[src/rtl/sar_adc_ctrl.sv]
// Purpose : successive-approximation controller for a WIDTH-bit ladder DAC plus comparator.
// Latency : WIDTH*(SETTLE_CYCLES+1) edges from the accepting edge of start to the done pulse.
// Backpressure: none; start is only sampled in IDLE and is dropped (not queued) while busy.
//
// Ports:
//   clk      rising-edge clock
//   rst      synchronous active-high reset, overrides a conversion in progress
//   start    conversion request (sampled in IDLE only)
//   cmp      comparator: 1 = analog input >= DAC output (keep trial bit), 0 = clear it
//   dac_code code driven to the DAC; changes only on accept and DECIDE edges
//   busy     high from the accepting edge until the completion edge
//   done     one-cycle pulse on the edge that updates result
//   result   last completed conversion, held until the next completion
//
// SETTLE_CYCLES must be >= 1.
module sar_adc_ctrl #(
    parameter int WIDTH         = 4,
    parameter int SETTLE_CYCLES = 2
) (
    input  logic             clk,
    input  logic             rst,
    input  logic             start,
    input  logic             cmp,
    output logic [WIDTH-1:0] dac_code,
    output logic             busy,
    output logic             done,
    output logic [WIDTH-1:0] result
);

    localparam int IW = (WIDTH > 1) ? $clog2(WIDTH) : 1;
    localparam int CW = (SETTLE_CYCLES > 1) ? $clog2(SETTLE_CYCLES) : 1;

    localparam logic [CW-1:0]    CNT_LAST = CW'(SETTLE_CYCLES - 1);
    localparam logic [WIDTH-1:0] ONE      = WIDTH'(1);
    localparam logic [WIDTH-1:0] MSB_CODE = ONE << (WIDTH - 1);
    localparam logic [IW-1:0]    TOP_IDX  = IW'(WIDTH - 1);

    typedef enum logic [1:0] {
        S_IDLE,
        S_SETTLE,
        S_DECIDE
    } state_t;

    state_t          r_state;
    logic [IW-1:0]   r_bit_idx;
    logic [CW-1:0]   r_cnt;

    // Current code with the trial bit resolved by the comparator. Only feeds
    // registers, so cmp never reaches an output combinationally.
    logic [WIDTH-1:0] w_code;
    // Next lower trial bit; only used while r_bit_idx > 0.
    logic [WIDTH-1:0] w_next_trial;

    always_comb begin
        w_code = dac_code;
        if (!cmp) begin
            w_code[r_bit_idx] = 1'b0;
        end
    end

    assign w_next_trial = ONE << (r_bit_idx - IW'(1));

    always_ff @(posedge clk) begin
        if (rst) begin
            r_state   <= S_IDLE;
            r_bit_idx <= '0;
            r_cnt     <= '0;
            dac_code  <= '0;
            result    <= '0;
            busy      <= 1'b0;
            done      <= 1'b0;
        end else begin
            done <= 1'b0;
            case (r_state)
                S_IDLE: begin
                    if (start) begin
                        dac_code  <= MSB_CODE;
                        r_bit_idx <= TOP_IDX;
                        r_cnt     <= '0;
                        busy      <= 1'b1;
                        r_state   <= S_SETTLE;
                    end
                end
                S_SETTLE: begin
                    // cmp is deliberately ignored while the ladder settles.
                    if (r_cnt == CNT_LAST) begin
                        r_state <= S_DECIDE;
                    end else begin
                        r_cnt <= r_cnt + CW'(1);
                    end
                end
                S_DECIDE: begin
                    if (r_bit_idx != '0) begin
                        dac_code  <= w_code | w_next_trial;
                        r_bit_idx <= r_bit_idx - IW'(1);
                        r_cnt     <= '0;
                        r_state   <= S_SETTLE;
                    end else begin
                        dac_code <= w_code;
                        result   <= w_code;
                        done     <= 1'b1;
                        busy     <= 1'b0;
                        r_state  <= S_IDLE;
                    end
                end
                default: r_state <= S_IDLE;
            endcase
        end
    end

endmodule

[config.mk]
export PLATFORM = asap7
export DESIGN_NAME = sar_adc_ctrl
export DESIGN_NICKNAME = d
export VERILOG_FILES = /design/src/rtl/sar_adc_ctrl.sv
export SDC_FILE = /design/constraint.sdc
export NUM_CORES = 1
export LEC_CHECK = 0
export BUFFER_PORTS_ARGS = -buffer_cell BUFx2_ASAP7_75t_R
export CAP_MARGIN = 20
export CORE_MARGIN = 1
export CORE_UTILIZATION = 54
export CORNER = BC
export CTS_CLUSTER_SIZE = 14
export DETAILED_ROUTE_END_ITERATION = 6
export PLACE_DENSITY = 0.78
export SLEW_MARGIN = 20
export SYNTH_ARGS = -nofsm -noshare
export SYNTH_HDL_FRONTEND = slang
export SYNTH_SLANG_ARGS = --single-unit
[constraint.sdc]
# times in ps, capacitances in fF
create_clock -name clk -period 160 [get_ports clk]
set_input_delay 8 -clock clk [delete_from_list [all_inputs] [get_ports clk]]
set_output_delay 8 -clock clk [all_outputs]
set_load 1 [all_outputs]
Word-level counts from Yosys, hierarchy flattened
Cells that the tools add are included.
Storage, ports and cells
  latch bits: 0
  memories: 0
  input bits: 4
  output and inout port bits: 10
  bits in read-only memories: 0
  bits in writable memories: 0
  register bits after elaboration: 15
Cells by class
  shifts and indexed selects: 1
  reductions and logical operators: 12
  muxes and demuxes: 21
  $mul: 0
  $lt $le $gt $ge: 2
  add/subtract/negate cells: 2
  bitwise operators: 5
  divide/modulo/power cells: 0
  equal/unequal tests: 6
Operators with widths (count)
  $mux W4: 3
  $reduce_and A3 Y1: 3
  $mux W1: 8
  $mux W2: 4
  $ne A2 B2 Y1 const B: 4
  $pmux W4 S2: 1
  $pmux W2 S3: 1
  $reduce_and A2 Y1: 3
  $and A4 B4 Y4: 1
  $not A4 Y4: 1
  $or A4 B4 Y4: 1
  $pmux W2 S2: 1
  $reduce_bool A2 Y1: 2
  $shl A1 B2 Y4 const A: 1
  $lt A2 B3 Y1 const B: 1
  $pmux W1 S3: 1
  $reduce_bool A3 Y1: 1
  $demux W1 S2: 1
  $eq A2 B1 Y1 const B: 1
  $eq A2 B2 Y1 const B: 1
  $ge A2 B1 Y1 const B: 1
  $logic_not A2 Y1: 1
  $not A1 Y1: 2
  $pmux W1 S2: 1
  other kinds (4): 4

Longest topological paths before layout
Gate-level depths: netlist of the first run.
  depth in word-level cells: 10
  mapped depth: 5

Worst setup path before layout of the first run
OpenSTA, ideal clock, no wires.
  kind: register to register
  start: register r_state[1]
  end: register result[0]
  cell stages (with the launch flop): 6
  arrival: 128.9 ps
  buffers on the path: 1
  setup time: 15.3 ps
  period minus slack after synthesis: 144.2 ps
  required time: 144.7 ps
  setup slack: 15.8 ps
  cell sequence: DFFHQNx1 -> BUFx6f -> INVx6 -> AND4x2 -> AND2x4 -> AO32x2
Between the ends
  longest elaborated chain between the ends: 2
RTL lines
  start, declared: line 44  | state_t r_state;
  start signal, assigned: line 65  | r_state <= S_IDLE;
  start signal, assigned: line 81  | r_state <= S_SETTLE;
  start signal, assigned: line 87  | r_state <= S_DECIDE;
  $eq A2 B2 Y1: line 74  | case (r_state)
  $reduce_and A2 Y1 (no line)
  end signal, assigned: line 100  | result <= w_code;
  end, declared: line 27  | output logic [WIDTH-1:0] result
Every way passes these cells.
A chain may end at the register's enable or synchronous reset.

Final worst setup path of the first run
  start: register r_state[0]
  end: register result[0]
The elaborated chain is that of the path after synthesis.

==> results.sh, run 1 <==
export IMPL_timing_final_hold_violations=0
export IMPL_drtPass1Iterations=2
export IMPL_setup_ws_ps=15.2
export IMPL_synth_top_cell_area_share_pct=40.4
export IMPL_clk_transition_reported_paths_ps=21
export IMPL_placement_rows=16
export IMPL_gp_congestion=0.493
export IMPL_avgViaCountPerCell=5.69
export IMPL_post_synthesis_instance_area_um2=10.8
export IMPL_syn_area_per_cell_um2=0.120
export IMPL_first_iter_violations=3
export IMPL_routedWlPerCell_um=1.24
export IMPL_yosysTopAreaCell="DFFHQNx1_ASAP7_75t_R"
export IMPL_grt_use_total_pct=5.33
export IMPL_grt_ovfl_total=0
export IMPL_synth_warning_count=1
export IMPL_setup_tns_ps=0
export IMPL_critical_path_peak_fanout=9
export IMPL_grt_pass1_wl_um=293
export IMPL_design_die_area_um2=41.9
export IMPL_htree_num_levels=1
export IMPL_worst_clk_skew_ps=2.16
export IMPL_whs_ps=4.33
export IMPL_finalSetupViolCount=0
export IMPL_end_kind="flip-flop"
export IMPL_design_area_um2=12.9
export IMPL_vdd_ir_drop_max_mv=10.6
export IMPL_tritoncts_num_sinks=15
export IMPL_power_static_leakage_nw=7.83
export IMPL_outcome="complete, no violations"
export IMPL_synth_cell_type_count=22
export IMPL_drt_antenna_violating_nets=0
export IMPL_worst_slew_pin_transition_ps=50.6
export IMPL_synth_fp_nets=94
export IMPL_clock_tree_root_cell="BUFx2_ASAP7_75t_R"
export IMPL_post_route_cells_drive_above_1_share_pct=36.2
export IMPL_portBuffers=13
export IMPL_cp_data_required_time_ps=185
export IMPL_floorplan_die_height_um=6.48
export IMPL_post_route_fraction_of_the_period_consumed_by_the_critical_path_pct=90.5
export IMPL_max_transition_viols_final=0
export IMPL_inserted_clock_buffers=3
export IMPL_design_core_area_um2=19.1
export IMPL_sequential_fraction_of_the_synthesis_area_pct=40.4
export IMPL_grt_max_degree=13
export IMPL_max_slew_margin_pct=84.2
export IMPL_cts_buffer_depth=2
export IMPL_worst_hold_path_type="in2reg"
export IMPL_fin_nets=110
export IMPL_postCtsSetupRepairBufs=0
export IMPL_cts_repair_resized=0
export IMPL_synthToLayoutAreaGrowth_pct=19.7
export IMPL_ys_top_cells_by_area="DFFHQNx1_ASAP7_75t_R, NAND2x1_ASAP7_75t_R, INVx1_ASAP7_75t_R, OA21x2_ASAP7_75t_R, OR3x1_ASAP7_75t_R"
export IMPL_detailroute_via_count=779
export IMPL_synth_ff_latch_count=15
export IMPL_detailedPlacementHpwl_um=136
export IMPL_critPathKind="reg2reg"
export IMPL_antenna_cells=0
export IMPL_clock_latency_ps=32
export IMPL_max_cap_violations=0
export IMPL_cts_tree="built"
export IMPL_cp_startpoint_kind="flip-flop"
export IMPL_rsz0062_at_grt="no"
export IMPL_cp_arrival_ps=170
export IMPL_async_reset_ff_share_pct=0
export IMPL_fmax_mhz=6910
export IMPL_prevailing_post_synth_register_cell="DFFHQNx1_ASAP7_75t_R"
export IMPL_hold_buffers=1
export IMPL_final_fill_count=110
export IMPL_grt_pass1_vias=698
export IMPL_overall_power_consumption_w=0.000325
export IMPL_detail_route_drc_violations=0
export IMPL_dieWidth_um=6.48
export IMPL_dpl_worst_slack_ps=13.3
export IMPL_finalCriticalPeriod_ps=145
export IMPL_initial_utilization_pct=56.6
export IMPL_placedInstanceArea_um2=12.4
export IMPL_netlist_instances=90
export IMPL_pin_count=14
export IMPL_power_density_nw_per_um2=25100
export IMPL_route_final_wire_length_um=170
## state kept, by name, indices dropped and copies added, names as in the netlist
name and count:
busy 1, done 1, dac_code 4, r_cnt 1, r_bit_idx 2, result 4
r_state 2
## per-layer routing
layer  share of wire, %  wire (um)  up-vias  track usage (%)
M7                    0          0        -                0
M6                    0          0        0                0
M5                  4.7          8        0             2.77
M4                   11         18        8             2.00
M3                   44         74       44             9.42
M2                   40         68      406             12.2
M1                    -          -      321                -
## power breakdown
group | total (W) | switching, W | internal (W)
Clock | 0.000115 | 0.0000478 | 0.0000674
Combinational | 0.0000519 | 0.0000255 | 0.0000264
Sequential | 0.000158 | 0.00000910 | 0.000149
Total | 0.000325 | 0.0000825 | 0.000243
## placed cells by master, fill, tap and decap left out
cell type and n:
AO32x2_ASAP7_75t_R 1, DFFHQNx1_ASAP7_75t_R 15, OA21x2_ASAP7_75t_R 6, OR3x1_ASAP7_75t_R 7, OR4x1_ASAP7_75t_R 2, BUFx2_ASAP7_75t_R 17, AO21x1_ASAP7_75t_R 5, AND3x1_ASAP7_75t_R 1
NOR2x1_ASAP7_75t_R 5, OA211x2_ASAP7_75t_R 4, NAND2x1_ASAP7_75t_R 9, INVx6_ASAP7_75t_R 1, AND2x2_ASAP7_75t_R 3, BUFx12_ASAP7_75t_R 1, OAI21x1_ASAP7_75t_R 3, AOI21x1_ASAP7_75t_R 2
OA22x2_ASAP7_75t_R 1, BUFx3_ASAP7_75t_R 2, AND4x1_ASAP7_75t_R 1, AND2x4_ASAP7_75t_R 1, INVx1_ASAP7_75t_R 17, AND4x2_ASAP7_75t_R 1
## metrics by stage
stage                     utilization, %  instances
after floorplan                        -         90
after global placement              64.9        132
after detailed placement            64.9        132
after CTS                           67.7        137
after global routing                67.7        137
final                               67.7        137
## path summary, 6_finish.rpt
kind | start | to | slack (ps) | depth (start not counted)
min reg2reg | dac_code[2] | dac_code[2] | 36 | 1
max reg2reg | r_state[0] | result[0] | 15 | 3
min | rst | dac_code[3] | 4 | 3
max | r_state[0] | result[0] | 15 | 3
## cells in the mapped netlist, types with 2 or more instances
library cell and instances:
DFFHQNx1_ASAP7_75t_R 15, NOR2x1_ASAP7_75t_R 5, AOI21x1_ASAP7_75t_R 2, NAND2x1_ASAP7_75t_R 9
INVx1_ASAP7_75t_R 17, OA21x2_ASAP7_75t_R 6, OR3x1_ASAP7_75t_R 7, OR4x1_ASAP7_75t_R 2
OA211x2_ASAP7_75t_R 4, OAI21x1_ASAP7_75t_R 3, BUFx2_ASAP7_75t_R 3, AO21x1_ASAP7_75t_R 5
AND2x2_ASAP7_75t_R 3
## logic make-up after synthesis
group                  Yosys count  synth area share [%]
AND/OR/NAND/NOR                 30                  25.5
buffers and inverters           23                  12.1
AO/OA/AOI/OAI                   22                  22.0
flip-flops                      15                  40.4
## final cells by class
cell class / instances / area [um2] / area share (%)
Clock buffer: 4 / 0.452 / 3.49
Multi-Input combinational cell: 52 / 5.13 / 39.6
Timing Repair Buffer: 16 / 1.20 / 9.23
Inverter: 18 / 0.860 / 6.64
Sequential cell: 15 / 4.37 / 33.8
Tap cell: 32 / 0.933 / 7.21
## worst max-delay path, cell delays in order (launching register included)
cell and delay [ps]:
DFFHQNx1_ASAP7_75t_R 59, AND4x2_ASAP7_75t_R 40, AND2x4_ASAP7_75t_R 18, AO32x2_ASAP7_75t_R 20
No activity file was read; power rests on OpenSTA's default activity.
==> inputs of run 2 (changes only) <==
--- a/config.mk
+++ b/config.mk
@@ -8,11 +8,11 @@
 export BUFFER_PORTS_ARGS = -buffer_cell BUFx2_ASAP7_75t_R
 export CAP_MARGIN = 20
 export CORE_MARGIN = 1
-export CORE_UTILIZATION = 54
+export CORE_UTILIZATION = 24
 export CORNER = BC
 export CTS_CLUSTER_SIZE = 14
 export DETAILED_ROUTE_END_ITERATION = 6
-export PLACE_DENSITY = 0.78
+export PLACE_DENSITY = 0.43
 export SLEW_MARGIN = 20
 export SYNTH_ARGS = -nofsm -noshare
 export SYNTH_HDL_FRONTEND = slang
==> results.sh, run 2 (same netlist as run 1, synthesis figures left out) <==
export IMPL_outcome="complete, no violations"
export IMPL_detail_route_drc_violations=0
export IMPL_design_die_area_um2=75.9
export IMPL_cts_buffer_depth=2
export IMPL_avgViaCountPerCell=5.05
export IMPL_cts_tree="built"
export IMPL_fmax_mhz=6830
export IMPL_final_common_cell="BUFx2_ASAP7_75t_R"
export IMPL_dieWidth_um=8.71
export IMPL_vdd_ir_drop_max_mv=2.84
export IMPL_critPathKind="reg2reg"
export IMPL_worst_clk_skew_ps=2.03
export IMPL_max_transition_viols_final=0
export IMPL_inserted_clock_buffers=3
export IMPL_timing_final_hold_violations=0
export IMPL_grt_pass1_wl_um=340
export IMPL_cp_arrival_ps=172
export IMPL_rsz0062_at_grt="no"
export IMPL_grt_ovfl_total=0
export IMPL_whs_ps=4.24
export IMPL_post_route_fraction_of_the_period_consumed_by_the_critical_path_pct=91.5
export IMPL_synthToLayoutAreaGrowth_pct=23.3
export IMPL_htree_num_levels=1
export IMPL_dominant_delay_contributor_by_cell_family_on_the_critical_path="flip-flops"
export IMPL_initial_utilization_pct=25.1
export IMPL_portBuffers=13
export IMPL_most_common_layout_cells="BUFx2_ASAP7_75t_R, INVx1_ASAP7_75t_R, DFFHQNx1_ASAP7_75t_R, NAND2x1_ASAP7_75t_R, OR3x1_ASAP7_75t_R"
export IMPL_cts_repair_resized=0
export IMPL_largestRegisters="dac_code: 4 flops, result: 4 flops"
export IMPL_path_cells="AND4x2 -> AND2x4 -> AO32x2"
export IMPL_max_slew_margin_pct=83.6
export IMPL_setup_tns_ps=0
export IMPL_end_kind="flip-flop"
export IMPL_detailedPlacementHpwl_um=155
export IMPL_clk_transition_reported_paths_ps=20
export IMPL_pin_count=14
export IMPL_grt_max_degree=13
export IMPL_power_static_leakage_nw=7.71
export IMPL_worst_path_buf_inv=0
export IMPL_cp_data_required_time_ps=185
export IMPL_route_final_wire_length_um=202
export IMPL_grt_pass1_vias=742
export IMPL_first_iter_violations=16
export IMPL_finalSetupViolCount=0
export IMPL_worst_path_largest_cell_delay_ps=59
export IMPL_fin_nets=111
export IMPL_finalCriticalPeriod_ps=146
export IMPL_power_density_nw_per_um2=21900
export IMPL_design_core_area_um2=43.0
export IMPL_reg2reg_setup_slack_ps=14
export IMPL_drt_antenna_violating_nets=0
export IMPL_grt_use_total_pct=3.63
export IMPL_routedWlPerCell_um=1.31
export IMPL_gp_congestion=0.480
export IMPL_max_cap_violations=0
export IMPL_clock_tree_root_cell="BUFx2_ASAP7_75t_R"
export IMPL_post_route_cells_drive_above_1_share_pct=36.8
export IMPL_placement_rows=24
export IMPL_antenna_cells=0
export IMPL_detailroute_via_count=777
export IMPL_worst_hold_path_type="in2reg"
export IMPL_worst_slew_pin_transition_ps=52.3
export IMPL_tritoncts_num_sinks=15
export IMPL_critical_path_peak_fanout=9
export IMPL_drtPass1Iterations=2
export IMPL_cp_startpoint_kind="flip-flop"
export IMPL_floorplan_die_height_um=8.71
export IMPL_clock_latency_ps=32
export IMPL_worst_path_max_delay_cell="DFFHQNx1_ASAP7_75t_R"
run 2: per-stage QoR:
stage	area (um2)	worst slack, ps	std cells	power [W]	util, %
3_3_place_gp	13.0	12.2	149	0.000218	30.1
6_report	13.3	13.5	154	0.000293	31.0
3_5_place_dp	13.0	10.6	149	0.000217	30.1
5_1_grt	13.3	9.37	154	0.000303	31.0
2_1_floorplan	10.8	15.8	90	0.000208	-
4_1_cts	13.3	13.0	154	0.000296	31.0
run 2: area by class of cell:
class | count | area (um2)
sequential | 15 | 4.37
fill | 221 | 29.7
tap | 48 | 1.40
multi-input combinational | 52 | 5.13
inverter | 18 | 0.860
clock buffer | 4 | 0.292
timing repair buffer | 17 | 1.28
run 2: final timing paths:
check / from / endpoint / cells past startpoint
setup / recovery: r_state[0] / result[0] / 3
hold reg to reg: dac_code[2] / dac_code[2] / 1
setup reg to reg: r_state[0] / result[0] / 3
hold / removal: rst / r_state[0] / 3
run 2: repair_timing:
item | 4_1_cts | 5_1_grt
hold buffers | 1 | 0
setup buffers | 0 | 0
hold endpoints to repair | 4 | 0
run 2: worst min-delay path: stages:
cell and delay [ps]:
BUFx2_ASAP7_75t_R 10, BUFx2_ASAP7_75t_R 23, AOI21x1_ASAP7_75t_R 9
run 2: metal layers:
metal	GRT usage, %	wire (um)	share of wire [%]	vias to the layer above
M7	0	0	0	-
M4	1.50	13	6.4	11
M5	2.36	13	6.4	0
M6	0	0	0	0
M1	-	-	-	323
M2	7.94	89	44	401
M3	6.18	86	43	42
run 2: report_power, final:
part           internal, W  leakage, nW  switching, W
combinational    0.0000277         5.10     0.0000254
clock            0.0000334        0.174     0.0000471
sequential        0.000149         2.44     0.0000101
total             0.000210         7.71     0.0000826
==> inputs of run 3 (changes only) <==
--- a/config.mk
+++ b/config.mk
@@ -12,7 +12,6 @@
 export CORNER = BC
 export CTS_CLUSTER_SIZE = 14
 export DETAILED_ROUTE_END_ITERATION = 6
-export PLACE_DENSITY = 0.43
 export SLEW_MARGIN = 20
 export SYNTH_ARGS = -nofsm -noshare
 export SYNTH_HDL_FRONTEND = slang
==> results.sh, run 3 (same netlist as run 1, synthesis figures left out) <==
export IMPL_outcome="complete, no violations"
export IMPL_switching_share_pct=27.8
export IMPL_reg2reg_setup_slack_ps=15
export IMPL_min_from="rst"
export IMPL_detailedPlacementHpwl_um=148
export IMPL_max_cap_violations=0
export IMPL_cp_arrival_ps=169
export IMPL_fin_nets=110
export IMPL_worst_hold_path_type="in2reg"
export IMPL_critical_path_reg2reg_endpoint="result[0]"
export IMPL_placedInstanceArea_um2=12.9
export IMPL_vdd_ir_drop_max_mv=2.79
export IMPL_antenna_cells=0
export IMPL_grt_pass1_vias=714
export IMPL_multi_input_comb_area_um2=5.13
export IMPL_synthToLayoutAreaGrowth_pct=22.5
export IMPL_finalCriticalPeriod_ps=145
export IMPL_final_common_cell="BUFx2_ASAP7_75t_R"
export IMPL_clock_tree_root_cell="BUFx2_ASAP7_75t_R"
export IMPL_crit_reg2reg_launch="r_state[0]"
export IMPL_setup_tns_ps=0
export IMPL_max_slew_margin_pct=84.1
export IMPL_min_path_cells=3
export IMPL_design_core_area_um2=43.0
export IMPL_rr_worst_depth=3
export IMPL_register_area_um2=4.37
export IMPL_cts_buffer_depth=2
export IMPL_wl_m3_um=90
export IMPL_cp_startpoint_kind="flip-flop"
export IMPL_critPathKind="reg2reg"
export IMPL_clk_transition_reported_paths_ps=19
export IMPL_wirelength_m2_um=72
export IMPL_grt_use_total_pct=3.24
export IMPL_grt_ovfl_total=0
export IMPL_routedWlPerCell_um=1.19
export IMPL_cts_tree="built"
export IMPL_most_common_layout_cells="BUFx2_ASAP7_75t_R, INVx1_ASAP7_75t_R, DFFHQNx1_ASAP7_75t_R, NAND2x1_ASAP7_75t_R, OR3x1_ASAP7_75t_R"
export IMPL_htree_num_levels=1
export IMPL_power_density_nw_per_um2=21800
export IMPL_detail_route_drc_violations=0
export IMPL_post_layout_nonfiller_instances=153
export IMPL_critical_path_peak_fanout=9
export IMPL_worst_clk_skew_ps=1.74
export IMPL_final_fill_count=218
export IMPL_floorplan_die_height_um=8.71
export IMPL_maxUsedRoutingLayer="M5"
export IMPL_worstHoldEndpoint="r_state[0]"
export IMPL_power_static_leakage_nw=7.64
export IMPL_timing_final_hold_violations=0
export IMPL_timing_critical_path_from="r_state[0]"
export IMPL_design_die_area_um2=75.9
export IMPL_largestRegisters="dac_code: 4 flops, result: 4 flops"
export IMPL_seqPwrFrac_pct=54.7
export IMPL_fmax_mhz=6910
export IMPL_gp_congestion=0.473
export IMPL_inserted_clock_buffers=3
export IMPL_worst_slew_pin_transition_ps=51.0
export IMPL_combPwrFrac_pct=18.1
export IMPL_postCtsSetupRepairBufs=0
export IMPL_drtPass1Iterations=2
export IMPL_end_kind="flip-flop"
export IMPL_hold_buffers=1
export IMPL_initial_utilization_pct=25.1
export IMPL_cp_data_required_time_ps=185
export IMPL_power_clock_fraction_pct=27.3
export IMPL_grt_pass1_wl_um=314
export IMPL_sum_of_m4_wire_segment_lengths_after_detailed_routing_um=11
export IMPL_power_internal_w=0.000209
export IMPL_portBuffers=13
export IMPL_dieWidth_um=8.71
export IMPL_post_route_cells_drive_above_1_share_pct=36.2
export IMPL_drt_antenna_violating_nets=0
export IMPL_finalSetupViolCount=0
export IMPL_post_route_fraction_of_the_period_consumed_by_the_critical_path_pct=90.5
export IMPL_power_switching_w=0.0000803
export IMPL_rsz0062_at_grt="no"
export IMPL_clock_latency_ps=32
export IMPL_cts_repair_resized=0
export IMPL_avgViaCountPerCell=4.93
export IMPL_detailroute_via_count=755
export IMPL_first_iter_violations=54
export IMPL_max_transition_viols_final=0
export IMPL_placedCellCount=148
export IMPL_design_area_um2=13.3
export IMPL_route_final_wire_length_um=182
export IMPL_tritoncts_num_sinks=15
export IMPL_pin_count=14
export IMPL_placement_rows=24
export IMPL_whs_ps=5.10
export IMPL_grt_max_degree=13
==> run 3: worst max-delay path by stage <==
stage               slack (ps)     endpoint  cells past startpoint
CTS                         16  dac_code[2]                      4
finish                      15    result[0]                      3
detailed placement          13    result[0]                      3
global placement            14    result[0]                      3
floorplan                   16    result[0]                      5
global route                13    result[0]                      3
==> run 3: area by class of cell <==
class,instances,area share [%]
multi-input combinational,52,38.7
sequential,15,33.0
tap,48,10.6
timing repair buffer,16,9.02
inverter,18,6.49
clock buffer,4,2.20
==> run 3: critical path: stages, from the launching register on <==
cell and delay (ps):
DFFHQNx1_ASAP7_75t_R 59, AND4x2_ASAP7_75t_R 40, AND2x4_ASAP7_75t_R 18, AO32x2_ASAP7_75t_R 20
==> run 3: per-layer routing <==
layer,up-vias,global-route usage [%]
M4,9,0.858
M5,0,2.13
M7,-,0
M2,393,6.67
M1,321,-
M6,0,0
M3,32,6.22
==> run 3: through the flow <==
step	setup slack (ps)	power [W]	utilization, %
floorplan	15.8	0.000208	-
global placement	14.2	0.000215	29.9
detailed placement	13.2	0.000215	29.9
CTS	15.6	0.000291	30.8
global route	12.9	0.000297	30.8
finish	15.2	0.000289	30.8
==> run 3: power groups by stage <==
stage,Combinational [W],Clock (W),Sequential (W)
2_1_floorplan,0.0000504,0,0.000158
3_3_place_gp,0.0000516,0,0.000163
3_5_place_dp,0.0000517,0,0.000163
4_1_cts,0.0000523,0.0000809,0.000158
5_1_grt,0.0000548,0.0000842,0.000158
6_report,0.0000522,0.0000788,0.000158
